$ cat src/rtl/rcc_cpu_lp_mode_ctrl.sv
// Per-core low-power mode sequencer: turns WFI/SLEEPDEEP into cX_sleep /
// cX_deepsleep levels and orders deep-sleep entry/exit vs. the oscillator.
//
// Ports:
//   sys_clk, sys_rst_n  : clock, async active-low reset
//   cpu_sleeping        : core halted in WFI/WFE
//   cpu_sleepdeep       : core SLEEPDEEP request
//   cpu_wakeup          : wakeup event pending (level)
//   bus_idle            : core-domain bus masters idle
//   osc_rdy             : kernel oscillator stable
//   osc_timeout_clr     : clears the sticky osc_timeout flag
//   c_sleep             : cX_sleep to the gate logic
//   c_deepsleep         : cX_deepsleep to the gate logic
//   osc_off_req         : oscillator power-down request
//   cpu_clk_en          : core clock enable
//   lp_state            : current state code
//   entry_abort         : 1-cycle pulse, deep-sleep entry aborted
//   osc_timeout         : sticky, exit completed on timeout
module rcc_cpu_lp_mode_ctrl #(
    parameter int ENTRY_HOLD  = 4,
    parameter int OSC_TIMEOUT = 1024
) (
    input  logic       sys_clk,
    input  logic       sys_rst_n,
    input  logic       cpu_sleeping,
    input  logic       cpu_sleepdeep,
    input  logic       cpu_wakeup,
    input  logic       bus_idle,
    input  logic       osc_rdy,
    input  logic       osc_timeout_clr,
    output logic       c_sleep,
    output logic       c_deepsleep,
    output logic       osc_off_req,
    output logic       cpu_clk_en,
    output logic [2:0] lp_state,
    output logic       entry_abort,
    output logic       osc_timeout
);

    localparam int CNT_MAX =
        (ENTRY_HOLD > OSC_TIMEOUT) ? ENTRY_HOLD : OSC_TIMEOUT;
    localparam int CNT_W = $clog2(CNT_MAX) + 1;

    localparam logic [CNT_W-1:0] HOLD_LAST = CNT_W'(ENTRY_HOLD - 1);
    localparam logic [CNT_W-1:0] TMO_LAST  = CNT_W'(OSC_TIMEOUT - 1);

    typedef enum logic [2:0] {
        ST_RUN       = 3'd0,
        ST_SLEEP     = 3'd1,
        ST_DS_ENTRY  = 3'd2,
        ST_DS_GATE   = 3'd3,
        ST_DEEPSLEEP = 3'd4,
        ST_DS_EXIT   = 3'd5
    } state_t;

    state_t           state;
    state_t           state_nxt;
    logic [CNT_W-1:0] cnt;
    logic [CNT_W-1:0] cnt_nxt;
    logic [CNT_W-1:0] cnt_inc;
    logic             abort_nxt;
    logic             tmo_set;

    // Saturating increment: the counter never wraps.
    assign cnt_inc = (cnt == '1) ? cnt : cnt + 1'b1;

    always_comb begin
        state_nxt = state;
        cnt_nxt   = cnt;
        abort_nxt = 1'b0;
        tmo_set   = 1'b0;
        case (state)
            ST_RUN: begin
                if (!cpu_wakeup && cpu_sleeping) begin
                    if (cpu_sleepdeep) begin
                        state_nxt = ST_DS_ENTRY;
                        cnt_nxt   = '0;
                    end else begin
                        state_nxt = ST_SLEEP;
                    end
                end
            end
            ST_SLEEP: begin
                if (cpu_wakeup || !cpu_sleeping)
                    state_nxt = ST_RUN;
            end
            ST_DS_ENTRY: begin
                // Abort outranks the commit on the same cycle.
                if (cpu_wakeup || !cpu_sleeping) begin
                    state_nxt = ST_RUN;
                    abort_nxt = 1'b1;
                end else if (bus_idle) begin
                    if (cnt == HOLD_LAST)
                        state_nxt = ST_DS_GATE;
                    else
                        cnt_nxt = cnt_inc;
                end else begin
                    cnt_nxt = '0;
                end
            end
            ST_DS_GATE: begin
                state_nxt = ST_DEEPSLEEP;
            end
            ST_DEEPSLEEP: begin
                if (cpu_wakeup) begin
                    state_nxt = ST_DS_EXIT;
                    cnt_nxt   = '0;
                end
            end
            ST_DS_EXIT: begin
                cnt_nxt = cnt_inc;
                if (osc_rdy) begin
                    state_nxt = ST_RUN;
                end else if (cnt == TMO_LAST) begin
                    state_nxt = ST_RUN;
                    tmo_set   = 1'b1;
                end
            end
            default: begin
                state_nxt = ST_RUN;
            end
        endcase
    end

    // Outputs are decoded from the next state so they switch on the
    // same edge as the state register.
    always_ff @(posedge sys_clk or negedge sys_rst_n) begin
        if (!sys_rst_n) begin
            state       <= ST_RUN;
            cnt         <= '0;
            c_sleep     <= 1'b0;
            c_deepsleep <= 1'b0;
            osc_off_req <= 1'b0;
            cpu_clk_en  <= 1'b1;
            entry_abort <= 1'b0;
            osc_timeout <= 1'b0;
        end else begin
            state       <= state_nxt;
            cnt         <= cnt_nxt;
            c_sleep     <= (state_nxt != ST_RUN);
            c_deepsleep <= (state_nxt == ST_DS_GATE)
                        || (state_nxt == ST_DEEPSLEEP)
                        || (state_nxt == ST_DS_EXIT);
            osc_off_req <= (state_nxt == ST_DEEPSLEEP);
            cpu_clk_en  <= (state_nxt == ST_RUN);
            entry_abort <= abort_nxt;
            osc_timeout <= tmo_set
                        || (osc_timeout && !osc_timeout_clr);
        end
    end

    assign lp_state = state;

endmodule
$ cat config.mk
export PLATFORM = ihp-sg13g2
export DESIGN_NAME = rcc_cpu_lp_mode_ctrl
export DESIGN_NICKNAME = d
export VERILOG_FILES = /design/src/rtl/rcc_cpu_lp_mode_ctrl.sv
export SDC_FILE = /design/constraint.sdc
export NUM_CORES = 1
export LEC_CHECK = 0
export BUFFER_PORTS_ARGS = -buffer_cell sg13g2_buf_4
export CORE_MARGIN = 18
export CORE_UTILIZATION = 45
export DETAILED_ROUTE_END_ITERATION = 8
export PLACE_DENSITY = 0.69
export SLEW_MARGIN = 40
export SYNTH_ARGS = -nofsm -noshare
export SYNTH_HDL_FRONTEND = slang
export SYNTH_SLANG_ARGS = --single-unit
$ cat constraint.sdc
create_clock -name sys_clk -period 1.2 [get_ports sys_clk]
set_input_delay 0.12 -clock sys_clk [delete_from_list [all_inputs] [get_ports sys_clk]]
set_output_delay 0.12 -clock sys_clk [all_outputs]
set_load 0.05 [all_outputs]
==> impl_table.tex, run 1 <==
\begin{tabular}{lr}
\hline
Metric & Value \\
\hline
\multicolumn{2}{l}{\textbf{Place}} \\
Port-buffer cells & 16 \\
Placed instance count & 151 \\
Final weighted congestion of routability-driven global placement & 0.450 \\
Post-Place Setup Slack & -0.0404 ns \\
Total half-perimeter wirelength after legalization and detailed placement & 2710 µm \\
Post-Place Cell Area & 0.00226 mm² \\
\multicolumn{2}{l}{\textbf{Drt}} \\
Vias post-DR & 1012 \\
DRC errors left & 0 \\
Detailed-routing iteration count for the pre-antenna-repair pass & 4 \\
Remaining antenna violation count & 0 \\
Final Routed Wirelength & 3520 µm \\
WL/cell & 21.5 µm \\
1st-iter DRT viols & 83 \\
Via density per instance & 6.17 \\
\multicolumn{2}{l}{\textbf{GRT}} \\
GRT overflow & 0 \\
Antenna violations before repair & 0 \\
Via count of the first global-routing pass & 982 \\
Global-route wire length before repair & 5780 µm \\
All-Layer GR Usage & 5.29\% \\
Largest net degree at the start of global routing & 9 \\
\multicolumn{2}{l}{\textbf{Clock tree}} \\
Clk buf depth & 2 \\
Clk Tree Root Cell & sg13g2\_buf\_2 \\
CTS H-Tree Depth & 2 \\
Clock slew at reported path FFs & 0.06 ns \\
Clock tree from TritonCTS & done \\
Clock latency at the later pin of the worst-skew pair & 0.20 ns \\
Total clock buffers created by CTS & 5 \\
CTS Sinks & 20 \\
Number of buffers inserted by hold repair at cts & 0 \\
\multicolumn{2}{l}{\textbf{Layout}} \\
Fraction of final layout cells sized beyond drive strength 1 & 24.4\% \\
Post-Layout Cell Count & 164 \\
Relative area change from synthesis to final layout & 27.7\% \\
Final cell utilization of the core & 61.9\% \\
Summed area of non-filler cells in the final layout & 0.00241 mm² \\
Fill cells & 209 \\
Antenna Diode Count & 0 \\
Number of nets in the final layout & 171 \\
\multicolumn{2}{l}{\textbf{Logic synthesis}} \\
Syn Inst Count & 119 \\
Most repeated cell in the gate-level netlist after synthesis & sg13g2\_dfrbpq\_1 \\
Warnings, synthesis & 1 \\
Distinct cell type count of the synthesized netlist & 24 \\
Commonest cells in the netlist & 20 x sg13g2\_dfrbpq\_1, 13 x sg13g2\_inv\_1, 13 x sg13g2\_o21ai\_1 \\
Synthesis-stage register bit count & 20 \\
Sequential area share after synthesis & 52.0\% \\
Mean cell area of the mapped netlist & 15.8 µm² \\
Nets in the synthesized netlist & 127 \\
Cell area after synthesis & 0.00189 mm² \\
Post-synth top area share & 52.0\% \\
Cells taking the most area after synthesis & sg13g2\_dfrbpq\_1 52\%, sg13g2\_o21ai\_1 6.3\%, sg13g2\_a22oi\_1 4.6\%, sg13g2\_a21oi\_1 3.9\%, sg13g2\_nand2b\_1 3.9\% \\
Most instantiated flip-flop cell in the synthesis netlist & sg13g2\_dfrbpq\_1 \\
Library cell occupying the most area in the post-synthesis netlist & sg13g2\_dfrbpq\_1 \\
\multicolumn{2}{l}{\textbf{Floorplanning}} \\
Cell row count & 16 \\
Die outline area & 0.0101 mm² \\
Die width & 101 µm \\
Core area & 0.00389 mm² \\
Initial cell density of the core & 48.5\% \\
Tap cell count & 0 \\
Height of the die & 101 µm \\
I/O pin count & 17 \\
\multicolumn{2}{l}{\textbf{Power and ir drop}} \\
Peak VDD IR & 7.66 mV \\
Total power & 2.14 mW \\
Cell leakage power & 106 nW \\
Pwr dens & 887 mW/mm² \\
\multicolumn{2}{l}{\textbf{Setup path}} \\
Critical setup path kind & flop to flop \\
CP required & 1.28 ns \\
Data arrival at the endpoint of the critical path & 1.21 ns \\
Type of destination of the critical path & flop \\
Largest fanout on the critical path & 8 \\
Startpoint types & flop \\
\multicolumn{2}{l}{\textbf{Timing}} \\
Maximum clock rate & 883 MHz \\
Final hold vios & 0 \\
Final clock skew & 0.0109 ns \\
Total of endpoints with negative setup slack in the final report & 0 \\
Worst Tran Pin Value & 0.216 ns \\
Final slew viol count & 0 \\
Max-fanout violation count & 0 \\
Share of the cycle needed by the critical path after routing & 94.3\% \\
Max\_slew headroom & 91.4\% \\
Hold Slack & 0.124 ns \\
Worst setup slack after layout & 0.0679 ns \\
Setup repair after global routing missed its margin & no \\
Final setup TNS & 0 ns \\
Shortest period the worst path allows & 1.13 ns \\
\multicolumn{2}{l}{\textbf{Min path}} \\
Path type of the worst min-delay path & input pin to async pin \\
\multicolumn{2}{l}{\textbf{Status}} \\
Run status & finished clean \\
\multicolumn{2}{l}{\textbf{Flow run}} \\
Max-Cap Viols & 0 \\
\hline
\end{tabular}
## final timing paths
path | from | to | slack, ns | depth (start not counted)
max | cnt[7] | cnt[5] | 0.07 | 7
min | sys_rst_n | cnt[0] | 0.12 | 1
max reg2reg | cnt[7] | cnt[5] | 0.07 | 7
min reg2reg | osc_timeout | osc_timeout | 0.31 | 2
max in group asynchronous | sys_rst_n | entry_abort | 0.78 | 2
min in group sys_clk | osc_timeout_clr | osc_timeout | 0.13 | 3
## final cells by class
cell class / instances / area (µm²) / area share [%]
Sequential cell: 20 / 991 / 41.1
Timing Repair Buffer: 40 / 445 / 18.5
Inverter: 13 / 70.8 / 2.94
Clock buffer: 8 / 67.1 / 2.79
Multi-Input combinational cell: 83 / 835 / 34.7
## power breakdown
| group | total [mW] | internal (mW) | switching, mW |
|---|---|---|---|
| logic | 0.753 | 0.302 | 0.451 |
| clock network | 0.251 | 0.111 | 0.141 |
| registers | 1.13 | 1.08 | 0.0532 |
## metal layers
| layer | up-vias | global-route usage, % | wire [µm] |
|---|---|---|---|
| Metal1 | 523 | - | - |
| Metal2 | 446 | 14.3 | 1960 |
| Metal3 | 41 | 7.65 | 1360 |
| Metal4 | 2 | 0 | 190 |
| Metal5 | - | 0 | 8 |
## sequential cells by signal, indices dropped and copies added (netlist names)
name         count
c_deepsleep      1
osc_timeout      1
c_sleep          1
entry_abort      1
cnt             11
lp_state         3
cpu_clk_en       1
osc_off_req      1
## layout by cell type (no fill, tap or decap)
master / instances
sg13g2_nand3_1: 8
sg13g2_and3_1: 3
sg13g2_or4_1: 1
sg13g2_buf_1: 20
sg13g2_nand2_2: 1
sg13g2_inv_1: 13
sg13g2_or2_1: 1
sg13g2_nand2b_1: 8
sg13g2_nand2_1: 9
sg13g2_nand4_1: 4
sg13g2_and4_1: 1
sg13g2_a22oi_1: 8
sg13g2_a21oi_1: 8
sg13g2_nor3_2: 2
sg13g2_nor2b_1: 4
sg13g2_buf_4: 18
sg13g2_nand3b_1: 1
sg13g2_buf_8: 1
sg13g2_nor3_1: 2
sg13g2_nor2_2: 1
sg13g2_o21ai_1: 13
sg13g2_buf_2: 9
sg13g2_nor2_1: 2
sg13g2_a21o_1: 3
sg13g2_nor4_2: 2
sg13g2_and2_1: 1
sg13g2_dfrbpq_1: 14
sg13g2_dfrbpq_2: 6
## logic make-up after synthesis
logic type | count (synthesis) | share of synthesized area [%]
DFF | 20 | 52.0
buffers and inverters | 16 | 4.91
AOI/OAI and AO/OA | 32 | 16.7
and+or+nand+nor | 51 | 26.4
## critical path, stage by stage (launching register included)
cell	delay [ns]
sg13g2_dfrbpq_2	0.21
sg13g2_or4_1	0.21
sg13g2_nor4_2	0.16
sg13g2_a22oi_1	0.12
sg13g2_buf_2	0.12
sg13g2_buf_4	0.10
sg13g2_nand2b_1	0.04
sg13g2_a22oi_1	0.06
## timing repair
action | 4_1_cts | 5_1_grt
endpoints found under the setup margin | 9 | 17
gates resized for setup | 1 | 9
pin swaps | 0 | 7
setup buffers | 0 | 5
Note: power is estimated with default switching activity, not from simulation.
==> run 2: changes to the inputs <==
CORE_UTILIZATION = 30   (was 45)
PLACE_DENSITY = default   (was 0.69)
==> run 2 against run 1 <==
Effect of this change:
- non-clock buffer count is 5 higher
- largest power group unchanged
- final area rose by 2.9%
- combinational power grew 4.9%
- setup slack worse by 0.0066 ns
- highest routed layer is now Metal4
- final cell count rose by 3.0%
- first-iteration DRC count is 13% lower
==> impl_table.tex, run 2 (synthesis results as in run 1) <==
\begin{tabular}{lr}
\hline
Metric & Value \\
\hline
\multicolumn{2}{l}{\textbf{Floorplanning}} \\
Core area & 0.00595 mm² \\
Cell row count & 20 \\
Tap cell count & 0 \\
Die width & 115 µm \\
Initial cell density of the core & 31.7\% \\
Die outline area & 0.0133 mm² \\
Height of the die & 115 µm \\
I/O pin count & 17 \\
\multicolumn{2}{l}{\textbf{Clock tree}} \\
Clk Tree Root Cell & sg13g2\_buf\_4 \\
Clock latency at the later pin of the worst-skew pair & 0.19 ns \\
Total clock buffers created by CTS & 5 \\
Number of buffers inserted by hold repair at cts & 0 \\
CTS Sinks & 20 \\
Clk buf depth & 2 \\
Clock tree from TritonCTS & done \\
Clock slew at reported path FFs & 0.05 ns \\
CTS H-Tree Depth & 2 \\
\multicolumn{2}{l}{\textbf{Layout}} \\
Antenna Diode Count & 0 \\
Final cell utilization of the core & 41.6\% \\
Number of nets in the final layout & 176 \\
Post-Layout Cell Count & 169 \\
Flip-flop count of the largest register, all copies and words added & 11 \\
Most common cell after layout, fill and taps aside & sg13g2\_buf\_4 \\
Most flops, register & cnt \\
Fraction of final layout cells sized beyond drive strength 1 & 26.0\% \\
Summed area of non-filler cells in the final layout & 0.00248 mm² \\
Most frequent cells in the layout & 25 x sg13g2\_buf\_4, 22 x sg13g2\_buf\_1, 14 x sg13g2\_dfrbpq\_1, 13 x sg13g2\_inv\_1, 13 x sg13g2\_o21ai\_1 \\
Relative area change from synthesis to final layout & 31.4\% \\
\multicolumn{2}{l}{\textbf{Setup path}} \\
Reg-to-reg critical path startpoint & cnt[9] \\
CP required & 1.27 ns \\
Startpoint of the worst setup timing path & cnt[9] \\
Critical setup path kind & flop to flop \\
Startpoint types & flop \\
Data arrival at the endpoint of the critical path & 1.21 ns \\
Worst setup slack for register-to-register paths & 0.06 ns \\
Worst reg2reg path depth & 7 \\
Reg2Reg Capture Point & cnt[8] \\
Type of destination of the critical path & flop \\
Largest fanout on the critical path & 5 \\
\multicolumn{2}{l}{\textbf{GRT}} \\
Via count of the first global-routing pass & 987 \\
Largest net degree at the start of global routing & 9 \\
Global-route wire length before repair & 6100 µm \\
GRT overflow & 0 \\
Antenna violations before repair & 0 \\
All-Layer GR Usage & 4.07\% \\
\multicolumn{2}{l}{\textbf{Power and ir drop}} \\
Peak VDD IR & 8.66 mV \\
Part of the total power dissipated in combinational logic & 34.8\% \\
Pwr dens & 916 mW/mm² \\
Cell Int Power & 1.59 mW \\
Cell leakage power & 229 nW \\
Part of the power in the clock network & 14.9\% \\
Seq pwr share & 50.3\% \\
Switching share of power & 29.9\% \\
Switching component of the power & 0.679 mW \\
Total power & 2.27 mW \\
\multicolumn{2}{l}{\textbf{Timing}} \\
Share of the cycle needed by the critical path after routing & 94.9\% \\
Total of endpoints with negative setup slack in the final report & 0 \\
Maximum clock rate & 878 MHz \\
Max\_slew headroom & 90.7\% \\
Worst Tran Pin Value & 0.234 ns \\
Worst setup slack after layout & 0.0613 ns \\
Final setup TNS & 0 ns \\
Hold Slack & 0.120 ns \\
Final hold vios & 0 \\
Final clock skew & 0.00704 ns \\
Final slew viol count & 0 \\
Max-fanout violation count & 0 \\
Shortest period the worst path allows & 1.14 ns \\
\multicolumn{2}{l}{\textbf{Drt}} \\
DRC errors left & 0 \\
WL/cell & 21.9 µm \\
Remaining antenna violation count & 0 \\
1st-iter DRT viols & 72 \\
Via density per instance & 5.96 \\
Vias post-DR & 1007 \\
Final Routed Wirelength & 3700 µm \\
Detailed-routing iteration count for the pre-antenna-repair pass & 4 \\
\multicolumn{2}{l}{\textbf{Place}} \\
Placed instance count & 152 \\
Total half-perimeter wirelength after legalization and detailed placement & 2770 µm \\
Final weighted congestion of routability-driven global placement & 0.496 \\
Post-Place Cell Area & 0.00225 mm² \\
Port-buffer cells & 16 \\
Post-Place Setup Slack & -0.109 ns \\
\multicolumn{2}{l}{\textbf{Min path}} \\
Path type of the worst min-delay path & input pin to async pin \\
\multicolumn{2}{l}{\textbf{Status}} \\
Run status & finished clean \\
\multicolumn{2}{l}{\textbf{Flow run}} \\
Max-Cap Viols & 0 \\
\hline
\end{tabular}
## run 2: cell types whose count changed in the layout (fill, tap and decap cells not counted), sizes merged
cell	delta
buf	+5
## run 2: worst max path at each step
stage	end	slack [ns]	cells after the start
2_1_floorplan	c_sleep	0.03	5
3_3_place_gp	cnt[6]	-0.12	6
3_5_place_dp	cnt[1]	-0.11	6
4_1_cts	cnt[2]	0.0002	6
5_1_grt	cnt[10]	-0.04	7
6_report	cnt[8]	0.06	7
## run 2: worst max-delay path, cell delays in order, from the launching register on
cell and delay, ns:
sg13g2_dfrbpq_1 0.18, sg13g2_or4_1 0.22, sg13g2_nor4_2 0.18, sg13g2_a22oi_1 0.13, sg13g2_buf_4 0.11, sg13g2_buf_2 0.09
sg13g2_a21oi_2 0.07, sg13g2_a21oi_1 0.04
## run 2: power by group through the flow
stage / clock [mW] / sequential (mW) / combinational, mW
6_report: 0.338 / 1.14 / 0.790
5_1_grt: 0.381 / 1.15 / 0.866
4_1_cts: 0.349 / 1.14 / 0.728
3_5_place_dp: 0 / 1.15 / 0.701
3_3_place_gp: 0 / 1.14 / 0.695
2_1_floorplan: 0 / 1.28 / 0.283
## run 2: timing repair
action                                  in CTS  in global routing
endpoints found under the setup margin      15                 17
setup buffers                                2                  7
cloned                                       0                  0
gates resized for setup                      1                 12
pin swaps                                    2                  9
## run 2: area by class of cell
| class | instances | area (µm²) |
|---|---|---|
| clock buffers | 8 | 94.3 |
| fillers | 376 | 3470 |
| inverters | 13 | 70.8 |
| multi-input cells | 83 | 838 |
| flip-flops and latches | 20 | 991 |
| repair buffers | 45 | 483 |
## run 2: metal layers
metal | vias up | wire length, µm | global-route usage [%]
Metal5 | - | 0 | 0
Metal4 | 0 | 37 | 0
Metal3 | 10 | 1580 | 6.26
Metal1 | 535 | - | -
Metal2 | 462 | 2080 | 10.6
==> run 3: changes to the inputs <==
ABC_AREA = 1   (was default)
CTS_CLUSTER_SIZE = 5   (was default)
==> run 3 against run 2 <==
Effect of this change:
- the flow now finishes with violations (negative setup slack)
- wire length is 6.2% higher
- clock skew grew 0.00088 ns
- clock-buffer cell count unchanged
- non-clock buffer count increased by 13
- flip-flop and latch count unchanged
- register-to-register slack worse by 0.09 ns
- fmax decreased by 7.6%
- synthesized area rose by 2.0%
- sequential power hardly changed
- critical path type unchanged
- largest power group unchanged
- highest routed layer unchanged
==> impl_table.tex, run 3 <==
\begin{tabular}{lr}
\hline
Metric & Value \\
\hline
\multicolumn{2}{l}{\textbf{Min path}} \\
Cell depth of the worst hold path & 2 \\
Path type of the worst min-delay path & input pin to flop \\
\multicolumn{2}{l}{\textbf{GRT}} \\
Largest net degree at the start of global routing & 9 \\
Antenna violations before repair & 0 \\
All-Layer GR Usage & 4.05\% \\
Global-route wire length before repair & 6260 µm \\
Via count of the first global-routing pass & 1087 \\
Metal2 Usage GRT & 10.4\% \\
Metal3 GRT Util & 6.16\% \\
Highest-utilization routing layer at the global route stage & Metal2 \\
Metal4 demand-to-capacity share in global routing & 0.209\% \\
GRT overflow & 0 \\
\multicolumn{2}{l}{\textbf{Logic synthesis}} \\
Library cell occupying the most area in the post-synthesis netlist & sg13g2\_dfrbpq\_1 \\
Sequential area share after synthesis & 50.9\% \\
Warnings, synthesis & 1 \\
Nets in the synthesized netlist & 143 \\
Most instantiated flip-flop cell in the synthesis netlist & sg13g2\_dfrbpq\_1 \\
Commonest cells in the netlist & 25 x sg13g2\_inv\_1, 22 x sg13g2\_nand2\_1, 20 x sg13g2\_dfrbpq\_1 \\
Most repeated cell in the gate-level netlist after synthesis & sg13g2\_inv\_1 \\
Syn Inst Count & 135 \\
Cells taking the most area after synthesis & sg13g2\_dfrbpq\_1 51\%, sg13g2\_nand2\_1 8.3\%, sg13g2\_inv\_1 7.1\%, sg13g2\_a21oi\_1 6.6\%, sg13g2\_o21ai\_1 5.2\% \\
Distinct cell type count of the synthesized netlist & 19 \\
Cell area after synthesis & 0.00192 mm² \\
Mean cell area of the mapped netlist & 14.2 µm² \\
Post-synth top area share & 50.9\% \\
Synthesis-stage register bit count & 20 \\
\multicolumn{2}{l}{\textbf{Clock tree}} \\
Clock tree from TritonCTS & done \\
CTS H-Tree Depth & 2 \\
Clk buf depth & 2 \\
Clock latency at the later pin of the worst-skew pair & 0.19 ns \\
Clk Tree Root Cell & sg13g2\_buf\_4 \\
CTS Sinks & 20 \\
Number of buffers inserted by hold repair at cts & 0 \\
Total clock buffers created by CTS & 5 \\
Clock slew at reported path FFs & 0.04 ns \\
\multicolumn{2}{l}{\textbf{Layout}} \\
Relative area change from synthesis to final layout & 42.5\% \\
Number of nets in the final layout & 207 \\
Fill cells & 369 \\
Most flops, register & cnt \\
Post-Layout Cell Count & 200 \\
Summed area of non-filler cells in the final layout & 0.00274 mm² \\
Most common cell after layout, fill and taps aside & sg13g2\_buf\_1 \\
Most frequent cells in the layout & 37 x sg13g2\_buf\_1, 22 x sg13g2\_inv\_1, 21 x sg13g2\_buf\_4, 14 x sg13g2\_dfrbpq\_1, 13 x sg13g2\_nand2\_1 \\
Flip-flop count of the largest register, all copies and words added & 11 \\
Antenna Diode Count & 0 \\
Fraction of final layout cells sized beyond drive strength 1 & 33.5\% \\
Final cell utilization of the core & 45.5\% \\
\multicolumn{2}{l}{\textbf{Floorplanning}} \\
Die width & 116 µm \\
Height of the die & 116 µm \\
Tap cell count & 0 \\
Initial cell density of the core & 31.9\% \\
Cell row count & 20 \\
I/O pin count & 17 \\
Die outline area & 0.0135 mm² \\
Core area & 0.00602 mm² \\
\multicolumn{2}{l}{\textbf{Timing}} \\
Worst setup slack after layout & -0.0317 ns \\
Hold Slack & 0.0933 ns \\
Total of endpoints with negative setup slack in the final report & 12 \\
Maximum clock rate & 812 MHz \\
Max\_slew headroom & 89.8\% \\
Setup repair after global routing missed its margin & yes \\
Shortest period the worst path allows & 1.23 ns \\
Final setup TNS & -0.196 ns \\
Final hold vios & 0 \\
Max-fanout violation count & 0 \\
Final clock skew & 0.00793 ns \\
Worst Tran Pin Value & 0.255 ns \\
Final slew viol count & 0 \\
Share of the cycle needed by the critical path after routing & 103\% \\
\multicolumn{2}{l}{\textbf{Setup path}} \\
Crit path capture & cnt[5] \\
Worst setup slack for register-to-register paths & -0.03 ns \\
Type of destination of the critical path & flop \\
Reg-to-reg critical path startpoint & cnt[0] \\
CP required & 1.25 ns \\
Startpoint types & flop \\
Reg2Reg Capture Point & cnt[5] \\
Critical setup path kind & flop to flop \\
Data arrival at the endpoint of the critical path & 1.28 ns \\
Startpoint of the worst setup timing path & cnt[0] \\
Largest fanout on the critical path & 8 \\
Worst reg2reg path depth & 9 \\
\multicolumn{2}{l}{\textbf{Status}} \\
Run status & finished, violations left \\
Violated checks & negative setup slack \\
\multicolumn{2}{l}{\textbf{Power and ir drop}} \\
Peak VDD IR & 8.13 mV \\
Pwr dens & 820 mW/mm² \\
Total power & 2.25 mW \\
Cell leakage power & 221 nW \\
\multicolumn{2}{l}{\textbf{Drt}} \\
Detailed-routing iteration count for the pre-antenna-repair pass & 4 \\
Vias post-DR & 1130 \\
Via density per instance & 5.65 \\
DRC errors left & 0 \\
Remaining antenna violation count & 0 \\
Final Routed Wirelength & 3930 µm \\
1st-iter DRT viols & 106 \\
WL/cell & 19.7 µm \\
\multicolumn{2}{l}{\textbf{Place}} \\
Port-buffer cells & 16 \\
Post-Place Cell Area & 0.00241 mm² \\
Total half-perimeter wirelength after legalization and detailed placement & 2880 µm \\
Final weighted congestion of routability-driven global placement & 0.513 \\
Post-Place Setup Slack & -0.0449 ns \\
Placed instance count & 180 \\
\multicolumn{2}{l}{\textbf{Flow run}} \\
Max-Cap Viols & 0 \\
\hline
\end{tabular}
-- run 3: cell types whose count changed in the layout (fill, tap and decap cells not counted), moves of 3 or more --
cell,previous run,this run
sg13g2_nand2_1,9,13
sg13g2_nand4_1,4,1
sg13g2_nand2_2,1,12
sg13g2_nor2b_1,4,0
sg13g2_inv_1,13,22
sg13g2_inv_2,0,3
sg13g2_buf_8,0,4
sg13g2_buf_4,25,21
sg13g2_buf_1,22,37
sg13g2_a22oi_1,8,1
sg13g2_a21o_1,3,0
sg13g2_a21oi_2,2,10
sg13g2_and3_1,3,0
sg13g2_nor2_1,2,9
-- run 3: worst min-delay path by stage --
stage                     slack (ns)           to             from
final                           0.09  osc_timeout  osc_timeout_clr
after global routing            0.08  osc_timeout  osc_timeout_clr
after CTS                       0.09  osc_timeout  osc_timeout_clr
after detailed placement        0.28  osc_timeout  osc_timeout_clr
after global placement          0.28  osc_timeout  osc_timeout_clr
after floorplan                 0.20  osc_timeout  osc_timeout_clr
-- run 3: layout make-up --
class	instances	area [µm²]	share of cell area, %
multi-input combinational	89	905	33.0
sequential	20	991	36.1
inverter	25	142	5.16
timing repair buffer	58	610	22.2
clock buffer	8	94.3	3.44
-- run 3: timing repair --
action,4_1_cts,5_1_grt
pin swaps,0,15
resized for setup,3,31
endpoints found under the setup margin,11,18
endpoints found under the hold margin,0,0
setup buffers,6,7
-- run 3: kinds of logic (layout without fill, tap and decap cells) --
group / after synthesis / count (layout) / share of synthesized area, %
flip-flops: 20 / 20 / 50.9
AND/OR/NAND/NOR: 61 / 61 / 27.7
AO/OA/AOI/OAI: 28 / 28 / 13.9
buffers and inverters: 26 / 91 / 7.45
-- run 3: per-layer routing --
layer,vias to the layer above,routed length [µm]
Metal1,587,-
Metal2,505,2120
Metal3,38,1620
Metal4,0,191
Metal5,-,0
-- run 3: power by group --
part           switching, mW  total (mW)  internal, mW
Combinational          0.470       0.804         0.334
Sequential            0.0455        1.11          1.06
Clock                  0.154       0.336         0.181
-- run 3: worst max-delay path, stage by stage, from the launching register on --
cell,delay [ns]
sg13g2_dfrbpq_2,0.20
sg13g2_nand2_2,0.07
sg13g2_nor3_2,0.09
sg13g2_nand4_1,0.15
sg13g2_nor3_2,0.12
sg13g2_inv_1,0.08
sg13g2_nor3_2,0.14
sg13g2_buf_8,0.13
sg13g2_a21oi_2,0.03
sg13g2_o21ai_1,0.10
